## src/rtl/cu_pkg.sv

```systemverilog
// Shared definitions for the multi-cycle control unit.
// Holds the FSM state type, the opcode map, the ALU function codes, the
// flag bit positions, the decoded-instruction record passed from
// cu_decoder to the top, and a helper that evaluates jump conditions.
package cu_pkg;

    typedef enum logic [2:0] {
        IDLE,
        FETCH,
        EXEC,
        MEM,
        HALT
    } cuState_t;

    // ALU instruction groups, group = opcode[6:2] for opcodes up to LAST_ALU_OP
    localparam logic [4:0] GRP_MOV = 5'd0;
    localparam logic [4:0] GRP_ADD = 5'd1;
    localparam logic [4:0] GRP_SUB = 5'd2;
    localparam logic [4:0] GRP_AND = 5'd3;
    localparam logic [4:0] GRP_OR  = 5'd4;
    localparam logic [4:0] GRP_NOT = 5'd5;
    localparam logic [4:0] GRP_XOR = 5'd6;
    localparam logic [4:0] GRP_SHL = 5'd7;
    localparam logic [4:0] GRP_SHR = 5'd8;

    localparam logic [6:0] LAST_ALU_OP = 7'h23;
    localparam logic [6:0] OP_INC_B    = 7'h24;
    localparam logic [6:0] OP_CMP_AB   = 7'h25;
    localparam logic [6:0] OP_CMP_LIT  = 7'h26;
    localparam logic [6:0] OP_JMP      = 7'h27;
    localparam logic [6:0] OP_JEQ      = 7'h28;
    localparam logic [6:0] OP_JNE      = 7'h29;
    localparam logic [6:0] OP_JGT      = 7'h2A;
    localparam logic [6:0] OP_JLT      = 7'h2B;
    localparam logic [6:0] OP_JCR      = 7'h2C;
    localparam logic [6:0] OP_LD       = 7'h2D;
    localparam logic [6:0] OP_ST       = 7'h2E;
    localparam logic [6:0] OP_HALT     = 7'h7F;

    localparam logic [3:0] ALU_ADD = 4'b0000;
    localparam logic [3:0] ALU_SUB = 4'b0001;
    localparam logic [3:0] ALU_AND = 4'b0010;
    localparam logic [3:0] ALU_OR  = 4'b0011;
    localparam logic [3:0] ALU_NOT = 4'b0100;
    localparam logic [3:0] ALU_XOR = 4'b0101;
    localparam logic [3:0] ALU_SHL = 4'b0110;
    localparam logic [3:0] ALU_SHR = 4'b0111;
    localparam logic [3:0] ALU_INC = 4'b1000;
    localparam logic [3:0] ALU_MOV = 4'b1001;

    localparam int FLAG_Z = 0;
    localparam int FLAG_N = 1;
    localparam int FLAG_C = 2;
    localparam int FLAG_V = 3;

    typedef struct packed {
        logic [3:0] aluOp;
        logic       muxASel;
        logic       muxBSel;
        logic       regALoad;
        logic       regBLoad;
        logic       setsFlags;
        logic       isJump;
        logic       isMem;
        logic       isStore;
        logic       isHalt;
        logic       isIllegal;
    } decode_t;

    // Jump decision from the registered flags; non-jump opcodes never take
    function automatic logic jumpTaken(input logic [6:0] op, input logic z,
                                       input logic n, input logic c);
        logic taken;
        taken = 1'b0;
        case (op)
            OP_JMP:  taken = 1'b1;
            OP_JEQ:  taken = z;
            OP_JNE:  taken = !z;
            OP_JGT:  taken = !z && !n;
            OP_JLT:  taken = n;
            OP_JCR:  taken = c;
            default: taken = 1'b0;
        endcase
        return taken;
    endfunction

endpackage

```

## src/rtl/multicycle_control_unit_decoder.sv

```systemverilog
// cu_decoder: purely combinational instruction decode.
// Ports:
//   ir  in  7         latched instruction opcode
//   dec out decode_t  ALU function, operand selects, destination loads and
//                     instruction class flags (flag-setting, jump, memory,
//                     store, halt, illegal)
module cu_decoder
    import cu_pkg::*;
(
    input  logic [6:0] ir,
    output decode_t    dec
);

    logic [4:0] grp;

    assign grp = ir[6:2];

    // Two-operand groups use bit0 as the destination and bit1 as the literal
    // select; the unary shift/NOT groups use bit1 as destination and bit0 as
    // the A-operand select. Everything above the ALU range is a one-off opcode.
    always_comb begin
        dec = '0;
        if (ir <= LAST_ALU_OP) begin
            case (grp)
                GRP_MOV: dec.aluOp = ALU_MOV;
                GRP_ADD: dec.aluOp = ALU_ADD;
                GRP_SUB: dec.aluOp = ALU_SUB;
                GRP_AND: dec.aluOp = ALU_AND;
                GRP_OR:  dec.aluOp = ALU_OR;
                GRP_NOT: dec.aluOp = ALU_NOT;
                GRP_XOR: dec.aluOp = ALU_XOR;
                GRP_SHL: dec.aluOp = ALU_SHL;
                GRP_SHR: dec.aluOp = ALU_SHR;
                default: dec.aluOp = ALU_ADD;
            endcase
            if (grp == GRP_NOT || grp == GRP_SHL || grp == GRP_SHR) begin
                dec.muxASel  = ir[0];
                dec.regBLoad = ir[1];
                dec.regALoad = !ir[1];
            end else begin
                dec.muxASel  = ir[0] & ir[1];
                dec.muxBSel  = ir[1];
                dec.regBLoad = ir[0];
                dec.regALoad = !ir[0];
            end
            dec.setsFlags = (grp != GRP_MOV);
        end else begin
            case (ir)
                OP_INC_B: begin
                    dec.aluOp     = ALU_INC;
                    dec.muxASel   = 1'b1;
                    dec.regBLoad  = 1'b1;
                    dec.setsFlags = 1'b1;
                end
                OP_CMP_AB: begin
                    dec.aluOp     = ALU_SUB;
                    dec.setsFlags = 1'b1;
                end
                OP_CMP_LIT: begin
                    dec.aluOp     = ALU_SUB;
                    dec.muxBSel   = 1'b1;
                    dec.setsFlags = 1'b1;
                end
                OP_JMP, OP_JEQ, OP_JNE, OP_JGT, OP_JLT, OP_JCR: dec.isJump = 1'b1;
                OP_LD:   dec.isMem = 1'b1;
                OP_ST: begin
                    dec.isMem   = 1'b1;
                    dec.isStore = 1'b1;
                end
                OP_HALT: dec.isHalt = 1'b1;
                default: dec.isIllegal = 1'b1;
            endcase
        end
    end

endmodule

```

## src/rtl/multicycle_control_unit.sv

```systemverilog
// multicycle_control_unit: FETCH/EXEC sequencer for the A/B-register CPU.
// Ports:
//   clk, rst_n         clock (rising edge), asynchronous active-low reset
//   start              leave IDLE/HALT and fetch at the current PC
//   opcode             instruction memory output at PC
//   alu_flags          live ALU flags (Z,N,C,V in bits 0..3)
//   mem_ack            one-cycle data memory completion
//   alu_op, muxA_sel, muxB_sel, regA_load, regB_load   datapath controls
//   pc_inc, pc_load    program counter controls
//   mem_req, mem_we    data memory request / write enable
//   flags_q            registered status flags
//   halted, illegal_op, mem_timeout   status indications
module multicycle_control_unit
    import cu_pkg::*;
#(
    parameter int OPCODE_W    = 7,
    parameter int ALU_OP_W    = 4,
    parameter int FLAG_W      = 4,
    parameter int MEM_TIMEOUT = 15
) (
    input  logic                clk,
    input  logic                rst_n,
    input  logic                start,
    input  logic [OPCODE_W-1:0] opcode,
    input  logic [FLAG_W-1:0]   alu_flags,
    input  logic                mem_ack,
    output logic [ALU_OP_W-1:0] alu_op,
    output logic                muxA_sel,
    output logic                muxB_sel,
    output logic                regA_load,
    output logic                regB_load,
    output logic                pc_inc,
    output logic                pc_load,
    output logic                mem_req,
    output logic                mem_we,
    output logic [FLAG_W-1:0]   flags_q,
    output logic                halted,
    output logic                illegal_op,
    output logic                mem_timeout
);

    localparam int CNT_W = (MEM_TIMEOUT > 1) ? $clog2(MEM_TIMEOUT) : 1;
    localparam logic [CNT_W-1:0] LAST_WAIT =
        (MEM_TIMEOUT > 0) ? CNT_W'(MEM_TIMEOUT - 1) : '0;

    cuState_t            state;
    logic [OPCODE_W-1:0] ir;
    logic [FLAG_W-1:0]   flagsQ;
    logic [CNT_W-1:0]    waitCnt;
    decode_t             dec;
    logic                jumpGo;
    logic                timeoutHit;
    logic                memDone;

    cu_decoder decoder (
        .ir  (ir),
        .dec (dec)
    );

    assign jumpGo     = jumpTaken(ir, flagsQ[FLAG_Z], flagsQ[FLAG_N], flagsQ[FLAG_C]);
    assign timeoutHit = (MEM_TIMEOUT != 0) && (waitCnt == LAST_WAIT);
    assign memDone    = mem_ack || timeoutHit;
    assign flags_q    = flagsQ;

    // Sequencer: IR is captured in FETCH, flags are captured at the end of a
    // flag-setting EXEC, and waitCnt counts MEM cycles already spent so the
    // final permitted cycle is the one where waitCnt reaches LAST_WAIT.
    // Leaving MEM always clears the counter so the next access starts fresh.
    always_ff @(posedge clk or negedge rst_n) begin
        if (!rst_n) begin
            state   <= IDLE;
            ir      <= '0;
            flagsQ  <= '0;
            waitCnt <= '0;
        end else begin
            case (state)
                IDLE: begin
                    if (start) state <= FETCH;
                end
                FETCH: begin
                    ir    <= opcode;
                    state <= EXEC;
                end
                EXEC: begin
                    if (dec.setsFlags) flagsQ <= alu_flags;
                    if (dec.isMem)       state <= MEM;
                    else if (dec.isHalt) state <= HALT;
                    else                 state <= FETCH;
                end
                MEM: begin
                    if (memDone) begin
                        waitCnt <= '0;
                        state   <= FETCH;
                    end else if (MEM_TIMEOUT != 0) begin
                        waitCnt <= waitCnt + 1'b1;
                    end
                end
                HALT: begin
                    if (start) state <= FETCH;
                end
                default: state <= IDLE;
            endcase
        end
    end

    // Output decode from state and IR. Only the MEM completion strobes look
    // at mem_ack, so a load can write A in the same cycle the memory answers.
    // LD/ST and HALT hold off pc_inc in EXEC: memory bumps the PC when the
    // access finishes, and HALT must resume at the same address.
    always_comb begin
        alu_op      = '0;
        muxA_sel    = 1'b0;
        muxB_sel    = 1'b0;
        regA_load   = 1'b0;
        regB_load   = 1'b0;
        pc_inc      = 1'b0;
        pc_load     = 1'b0;
        mem_req     = 1'b0;
        mem_we      = 1'b0;
        halted      = 1'b0;
        illegal_op  = 1'b0;
        mem_timeout = 1'b0;
        case (state)
            EXEC: begin
                alu_op     = ALU_OP_W'(dec.aluOp);
                muxA_sel   = dec.muxASel;
                muxB_sel   = dec.muxBSel;
                regA_load  = dec.regALoad;
                regB_load  = dec.regBLoad;
                illegal_op = dec.isIllegal;
                if (dec.isJump) begin
                    pc_load = jumpGo;
                    pc_inc  = !jumpGo;
                end else if (!dec.isMem && !dec.isHalt) begin
                    pc_inc = 1'b1;
                end
            end
            MEM: begin
                mem_req = 1'b1;
                mem_we  = dec.isStore;
                if (mem_ack) begin
                    regA_load = !dec.isStore;
                    pc_inc    = 1'b1;
                end else if (timeoutHit) begin
                    mem_timeout = 1'b1;
                    pc_inc      = 1'b1;
                end
            end
            HALT: halted = 1'b1;
            default: ;
        endcase
    end

endmodule

```

## config.mk

```make
export PLATFORM = ihp-sg13g2
export DESIGN_NAME = multicycle_control_unit
export DESIGN_NICKNAME = d
export VERILOG_FILES = /design/src/rtl/cu_pkg.sv /design/src/rtl/multicycle_control_unit_decoder.sv /design/src/rtl/multicycle_control_unit.sv
export SDC_FILE = /design/constraint.sdc
export NUM_CORES = 1
export LEC_CHECK = 0
export BUFFER_PORTS_ARGS = -buffer_cell sg13g2_buf_2
export CORE_ASPECT_RATIO = 0.6
export CORE_MARGIN = 20
export CORE_UTILIZATION = 31
export CTS_BUF_LIST = sg13g2_buf_16
export CTS_CLUSTER_SIZE = 6
export DETAILED_ROUTE_END_ITERATION = 10
export PLACE_DENSITY = 0.62
export SYNTH_ARGS = -nofsm -noshare
export SYNTH_HDL_FRONTEND = slang
export SYNTH_SLANG_ARGS = --single-unit
```

## constraint.sdc

```tcl
create_clock -name clk -period 1.61 [get_ports clk]
set_clock_uncertainty 0.05 [all_clocks]
set_input_delay 0.322 -clock clk [delete_from_list [all_inputs] [get_ports clk]]
set_output_delay 0.322 -clock clk [all_outputs]
set_load 0.005 [all_outputs]
```

==> impl_results.rst, run 1 <==
.. list-table::
   :header-rows: 1

   * - Metric
     - Value
   * - Setup TNS Final
     - 0 ps
   * - Slowest cell on crit path
     - dfrbpq_1
   * - Synthesized net count
     - 172
   * - Synthesized area per cell
     - 14.5 sq um
   * - IO Count
     - 34
   * - Post-Place Worst Slack
     - 211 ps
   * - Effective utilization at floorplan
     - 34.2%
   * - Basic-gate share of the synthesized area counting and, or, nand and nor cells
     - 31.0%
   * - Startpoint of the worst hold path
     - waitCnt[3]
   * - 1st-pass router iterations
     - 4
   * - Reg2reg start
     - ir[4]
   * - Main flop type after synthesis
     - dfrbpq_1
   * - Number of distinct library cells after synthesis
     - 32
   * - CTS Hold Bufs
     - 0
   * - Bufs and invs on worst path
     - 2
   * - Insertion delay of the later-clocked pin in the worst-skew pair
     - 130 ps
   * - GRT Resource Usage Total
     - 4.66%
   * - Cell types with the largest area share after synthesis
     - dfrbpq_1, nand2_1, o21ai_1
   * - Family with the most delay on the worst path
     - simple AND/OR/NAND/NOR gates
   * - DR iter-0 viols
     - 57
   * - Die outline width
     - 151 um
   * - Mux contribution to synthesized area
     - 6.39%
   * - Area share of the largest cell type after synthesis
     - 38.8%
   * - Final setup violating endpoints
     - 0
   * - Max-fanout violation count
     - 0
   * - Maximum number of pins on one net before global-route repair
     - 9
   * - Most instantiated library cell after synthesis
     - nand2_1
   * - Register-to-Register Setup Slack
     - 340 ps
   * - Clock tree from TritonCTS
     - done
   * - Core area
     - 6650 sq um
   * - Die outline height
     - 106 um
   * - Type of destination of the critical path
     - output pin
   * - Buffers from clock root to sink, at most
     - 2
   * - Cell area after placement
     - 2570 sq um
   * - Cells traversed along the worst timing path
     - nor2b_2 -> buf_1 -> nand2_1 -> nor4_2 -> and2_1 -> buf_2
   * - Nets
     - 222
   * - Result of the run
     - finished clean
   * - CTS sink count
     - 18
   * - Stage delay of the slowest cell on the critical path
     - 230 ps
   * - Final Hold Violating Endpoints
     - 0
   * - Final worst-path setup slack
     - 105 ps
   * - Tap Cells
     - 0
   * - Path category of the worst min-delay check
     - reg -> reg
   * - Cell at the root of the clock tree
     - buf_16
   * - Per-cell via count in the routed design
     - 6.17
   * - Portion of the clock cycle consumed by the worst path in the final layout
     - 93.5%
   * - Combinational family with the most area after synthesis
     - simple AND/OR/NAND/NOR gates
   * - ANT cells
     - 0
   * - Rows
     - 16
   * - Maximum fanout count along the critical path
     - 6
   * - Max-cap viol count
     - 0
   * - Data arrival time of the critical path
     - 1130 ps
   * - Remaining antenna violation count after routing
     - 0
   * - Synthesized-area fraction occupied by xor and xnor cells
     - 1.28%
   * - Warnings, synthesis
     - 1
   * - Routability cong.
     - 0.531
   * - Instance count along the most critical hold path
     - 1
   * - IR Drop Worst-Case VDD
     - 4150 uV
   * - Power per Cell Area
     - 916 nW/um^2
   * - Via count
     - 1,278
   * - WP data required
     - 1240 ps
   * - CTS HTree Levels
     - 2
   * - Clock-pin slew on the worst setup and hold paths
     - 20 ps
   * - Fraction of layout cells with a size suffix above 1
     - 24.2%
   * - Initial antenna violation count
     - 0
   * - Highest attainable clock frequency
     - 664 MHz
   * - Remaining routing DRC violations
     - 0
   * - Netlist area before placement
     - 2270 sq um
   * - Static Leak
     - 251 nW
   * - Synthesized-area fraction occupied by ao, oa, aoi and oai cells
     - 15.6%
   * - Area delta synth->final
     - 26.0%
   * - Synthesized netlist cell count
     - 157
   * - Total CTS buffers
     - 5
   * - Total half-perimeter wirelength after legalization and detailed placement
     - 4120 um
   * - Routed WL
     - 5110 um
   * - Via count of the first global-routing pass
     - 1,354
   * - First-pass GRT wire length
     - 8140 um
   * - Routed WL per cell
     - 24.7 um
   * - Crit Path Category
     - reg -> out
   * - Global route overflow
     - 0
   * - Max-slew violation total from the final report
     - 0
   * - Area leader, netlist
     - dfrbpq_1
   * - Part of the Yosys area used for sequential elements
     - 38.8%
   * - Post-layout min period
     - 1510 ps
   * - Total Die Area
     - 16,000 sq um
   * - Final design area excluding fillers
     - 2860 sq um
   * - Worst setup startpoint
     - state[1]
   * - Hold path endpoint
     - waitCnt[3]
   * - Slew at the pin closest to its max-slew limit
     - 225 ps
   * - Count of input and output buffers
     - 33
   * - Logic depth of the worst register-to-register path
     - 6
   * - Seq cells post-synth
     - 18
   * - Type of origin of the critical path
     - register
   * - Rel. slew slack
     - 91.0%
   * - Top post-synthesis cells by count
     - nand2_1, dfrbpq_1, o21ai_1
   * - Capture instance of the worst register-to-register path
     - flags_q[3]
==> through the flow <==
stage / utilization [%] / total power [W] / hold WS (ps) / std cells
after floorplan: - / 0.00170 / 218 / 157
after global placement: 38.7 / 0.00196 / 235 / 198
after detailed placement: 38.7 / 0.00196 / 235 / 198
after CTS: 42.3 / 0.00258 / 247 / 205
after global routing: 43.0 / 0.00279 / 274 / 207
final: 43.0 / 0.00262 / 245 / 207
==> cell usage in the layout, fill, tap and decap left out, drive strengths merged, types with 6 or more instances in the layout <==
cell / netlist / routed
inv: 9 / 11
buf: 7 / 55
o21ai: 17 / 17
nand3: 6 / 6
and2: 10 / 10
a22oi: 8 / 8
nand2: 25 / 25
nor3: 6 / 6
dfrbpq: 18 / 18
nor2: 9 / 9
a21oi: 8 / 8
mux2: 8 / 8
==> metal layers <==
layer / GRT usage (%) / wire length, um / up-vias
Metal5: 0 / 5 / -
Metal4: 0 / 75 / 2
Metal3: 8.65 / 2630 / 26
Metal2: 10.1 / 2400 / 592
Metal1: - / - / 658
==> worst max path at each step <==
stage                       endpoint  slack (ps)  cells after the start
after global routing       regA_load          -4                      7
final                     illegal_op         100                      6
after global placement     regA_load         190                      6
after detailed placement   regB_load         210                      6
after floorplan            regB_load         360                      6
after CTS                  regB_load          50                      6
==> report_power, final <==
group | internal (W) | total, W | switching, W
Sequential | 0.000879 | 0.00105 | 0.000170
Clock | 0.000455 | 0.000616 | 0.000160
Combinational | 0.000449 | 0.000957 | 0.000507
==> area by class of cell <==
class                   instances  area, sq um
clock buffers                   5          227
fillers                       427         3790
flip-flops and latches         18          884
inverters                       9         50.8
repair buffers                 50          425
multi-input cells             123         1260
clock inverters                 2         10.9
==> kinds of logic after synthesis <==
group	after synthesis
AO/OA/AOI/OAI	36
buffers and inverters	16
XOR/XNOR	2
flip-flops	18
multiplexers	8
AND/OR/NAND/NOR	77
==> what timing repair did <==
action | CTS | global route
resized for setup | 0 | 7
endpoints found under the setup margin | 0 | 6
setup buffers | 0 | 2
hold endpoints to repair | 0 | 0
==> registers in the layout, summed over array words and instances (netlist names) <==
| name | cells |
|---|---|
| ir | 7 |
| waitCnt | 4 |
| state | 3 |
| flags_q | 4 |
Note: power is estimated with default switching activity, not from simulation.
==> inputs of run 2 (changes only) <==
Settings changed: CAP_MARGIN from default to 0, CTS_BUF_LIST sg13g2_buf_16 to default.
==> impl_results.rst, run 2 (synthesis results as in run 1) <==
.. list-table::
   :header-rows: 1

   * - Metric
     - Value
   * - IO Count
     - 34 (unchanged)
   * - Startpoint of the worst hold path
     - opcode[5]
   * - Metal4 WL post-DR
     - 89 um (+19%)
   * - Via count of the first global-routing pass
     - 1,348 (-0.44%)
   * - Total half-perimeter wirelength after legalization and detailed placement
     - 4120 um (unchanged)
   * - CTS sink count
     - 18 (unchanged)
   * - ANT cells
     - 0 (unchanged)
   * - Instance count along the most critical hold path
     - 3 (+2)
   * - Logic depth of the worst register-to-register path
     - 6 (unchanged)
   * - Total power
     - 0.00225 W (-14%)
   * - Per-cell via count in the routed design
     - 6.17 (unchanged)
   * - Die outline height
     - 106 um (unchanged)
   * - Routability cong.
     - 0.531 (unchanged)
   * - Rel. slew slack
     - 90.9% (-0.17 points)
   * - Rows
     - 16 (unchanged)
   * - Path category of the worst min-delay check
     - in -> reg
   * - Routed WL
     - 5070 um (-0.67%)
   * - Total CTS buffers
     - 5 (unchanged)
   * - Insertion delay of the later-clocked pin in the worst-skew pair
     - 190 ps (+60 ps)
   * - Count of input and output buffers
     - 33 (unchanged)
   * - IR Drop Worst-Case VDD
     - 4140 uV (-0.13%)
   * - Metal3 Routed Length
     - 2630 um (about the same)
   * - Power per Cell Area
     - 824 nW/um^2 (-10%)
   * - CTS HTree Levels
     - 2 (unchanged)
   * - Final setup violating endpoints
     - 0 (unchanged)
   * - Total Die Area
     - 16,000 sq um (unchanged)
   * - Post-Place Worst Slack
     - 211 ps (unchanged)
   * - Routed WL per cell
     - 24.5 um (-0.67%)
   * - Area delta synth->final
     - 20.1%
   * - Flip-flop count of the largest register after layout
     - 7 (unchanged)
   * - Die outline width
     - 151 um (unchanged)
   * - Commonest non-fill, non-tap cell in the layout
     - buf_2
   * - Tap Cells
     - 0 (unchanged)
   * - Static Leak
     - 254 nW (+1.5%)
   * - Effective utilization at floorplan
     - 34.2% (unchanged)
   * - Cell area after placement
     - 2570 sq um (unchanged)
   * - Fraction of layout cells with a size suffix above 1
     - 28.5% (+4.3 points)
   * - Register with the highest flop count
     - ir
   * - 1st-pass router iterations
     - 4 (unchanged)
   * - Nets
     - 222 (unchanged)
   * - Buffers from clock root to sink, at most
     - 2 (unchanged)
   * - WP data required
     - 1240 ps (about the same)
   * - Max-fanout violation count
     - 0 (unchanged)
   * - Maximum number of pins on one net before global-route repair
     - 9 (unchanged)
   * - Max-cap viol count
     - 0 (unchanged)
   * - Portion of the clock cycle consumed by the worst path in the final layout
     - 94.9% (+1.5 points)
   * - Post-layout min period
     - 1530 ps (+23.6 ps)
   * - Core area
     - 6650 sq um (unchanged)
   * - Type of destination of the critical path
     - output pin
   * - Slew at the pin closest to its max-slew limit
     - 229 ps (+4.21 ps)
   * - Remaining antenna violation count after routing
     - 0 (unchanged)
   * - Final Hold Violating Endpoints
     - 0 (unchanged)
   * - Initial antenna violation count
     - 0 (unchanged)
   * - Fill cells
     - 435 (+1.9%)
   * - Reg2reg start
     - ir[4]
   * - Result of the run
     - finished clean
   * - Post-Route Hold Slack
     - 241 ps (-3.93 ps)
   * - Global route overflow
     - 0 (unchanged)
   * - GRT Resource Usage Total
     - 4.53% (-0.12 points)
   * - Final Non-Filler Cells
     - 207 (unchanged)
   * - Routed length on Metal2
     - 2350 um (-2.1%)
   * - Register-to-Register Setup Slack
     - 340 ps (about the same)
   * - Final worst-path setup slack
     - 81.4 ps (-23.6 ps)
   * - Clock-pin slew on the worst setup and hold paths
     - 40 ps (+20 ps)
   * - Cell at the root of the clock tree
     - buf_4
   * - Crit Path Category
     - reg -> out
   * - Via count
     - 1,278 (unchanged)
   * - Total instance count after detailed placement
     - 198 (unchanged)
   * - RSZ-0062 raised after global routing
     - yes
   * - CTS Hold Bufs
     - 0 (unchanged)
   * - Capture instance of the worst register-to-register path
     - flags_q[3]
   * - Remaining routing DRC violations
     - 0 (unchanged)
   * - Maximum fanout count along the critical path
     - 6 (unchanged)
   * - Final design area excluding fillers
     - 2730 sq um (-4.6%)
   * - Type of origin of the critical path
     - register
   * - Max-slew violation total from the final report
     - 0 (unchanged)
   * - DR iter-0 viols
     - 60 (+5.3%)
   * - Clock tree from TritonCTS
     - done
   * - Commonest non-fill, non-tap cells in the layout
     - buf_2, nand2_1, o21ai_1
   * - Data arrival time of the critical path
     - 1160 ps (+30 ps)
   * - First-pass GRT wire length
     - 8080 um (-0.80%)
   * - Highest attainable clock frequency
     - 654 MHz (-1.5%)
   * - Hold path endpoint
     - ir[5]
## run 2: worst max path at each step
stage | start | slack (ps) | depth (start not counted) | endpoint
final | state[1] | 80 | 6 | illegal_op
after floorplan | ir[2] | 360 | 6 | regB_load
after global routing | ir[0] | -20 | 6 | pc_load
after CTS | ir[2] | 5 | 7 | pc_inc
after detailed placement | ir[4] | 210 | 6 | regB_load
after global placement | state[1] | 190 | 6 | regA_load
## run 2: worst max-delay path, stage by stage (launching register included)
cell	delay (ps)
dfrbpq_2	210
nor2b_2	150
buf_1	90
nand2_1	90
nor4_1	210
and2_1	140
buf_2	80
## run 2: through the flow
step	utilization [%]	TNS (ps)
final	41.0	0
after global routing	41.0	-33.5
after CTS	40.0	0
after detailed placement	38.7	0
after global placement	38.7	0
after floorplan	-	0
## run 2: cell type report
class / count / area [sq um] / area share, %
Multi-Input combinational cell: 123 / 1280 / 46.8
Sequential cell: 18 / 891 / 32.6
Timing Repair Buffer: 50 / 425 / 15.6
Clock buffer: 5 / 72.6 / 2.66
Inverter: 9 / 52.6 / 1.93
Clock inverter: 2 / 10.9 / 0.399
## run 2: report_power, final
group / internal, W / total [W] / switching, W
registers: 0.000886 / 0.00106 / 0.000177
clock network: 0.000118 / 0.000225 / 0.000107
logic: 0.000457 / 0.000963 / 0.000506
total: 0.00146 / 0.00225 / 0.000790
## run 2: what timing repair did
item,in CTS,in global routing
hold endpoints to repair,0,0
setup buffers,0,2
pin swaps,0,1
setup endpoints to repair,1,10
gates resized for setup,1,15
## run 2: metal layers
layer   up-vias  GRT usage [%]  part of all wire (%)
Metal3       21           8.58                    52
Metal1      660              -                     -
Metal2      595           9.63                    46
Metal4        2              0                   1.8
Metal5        -              0                  0.12
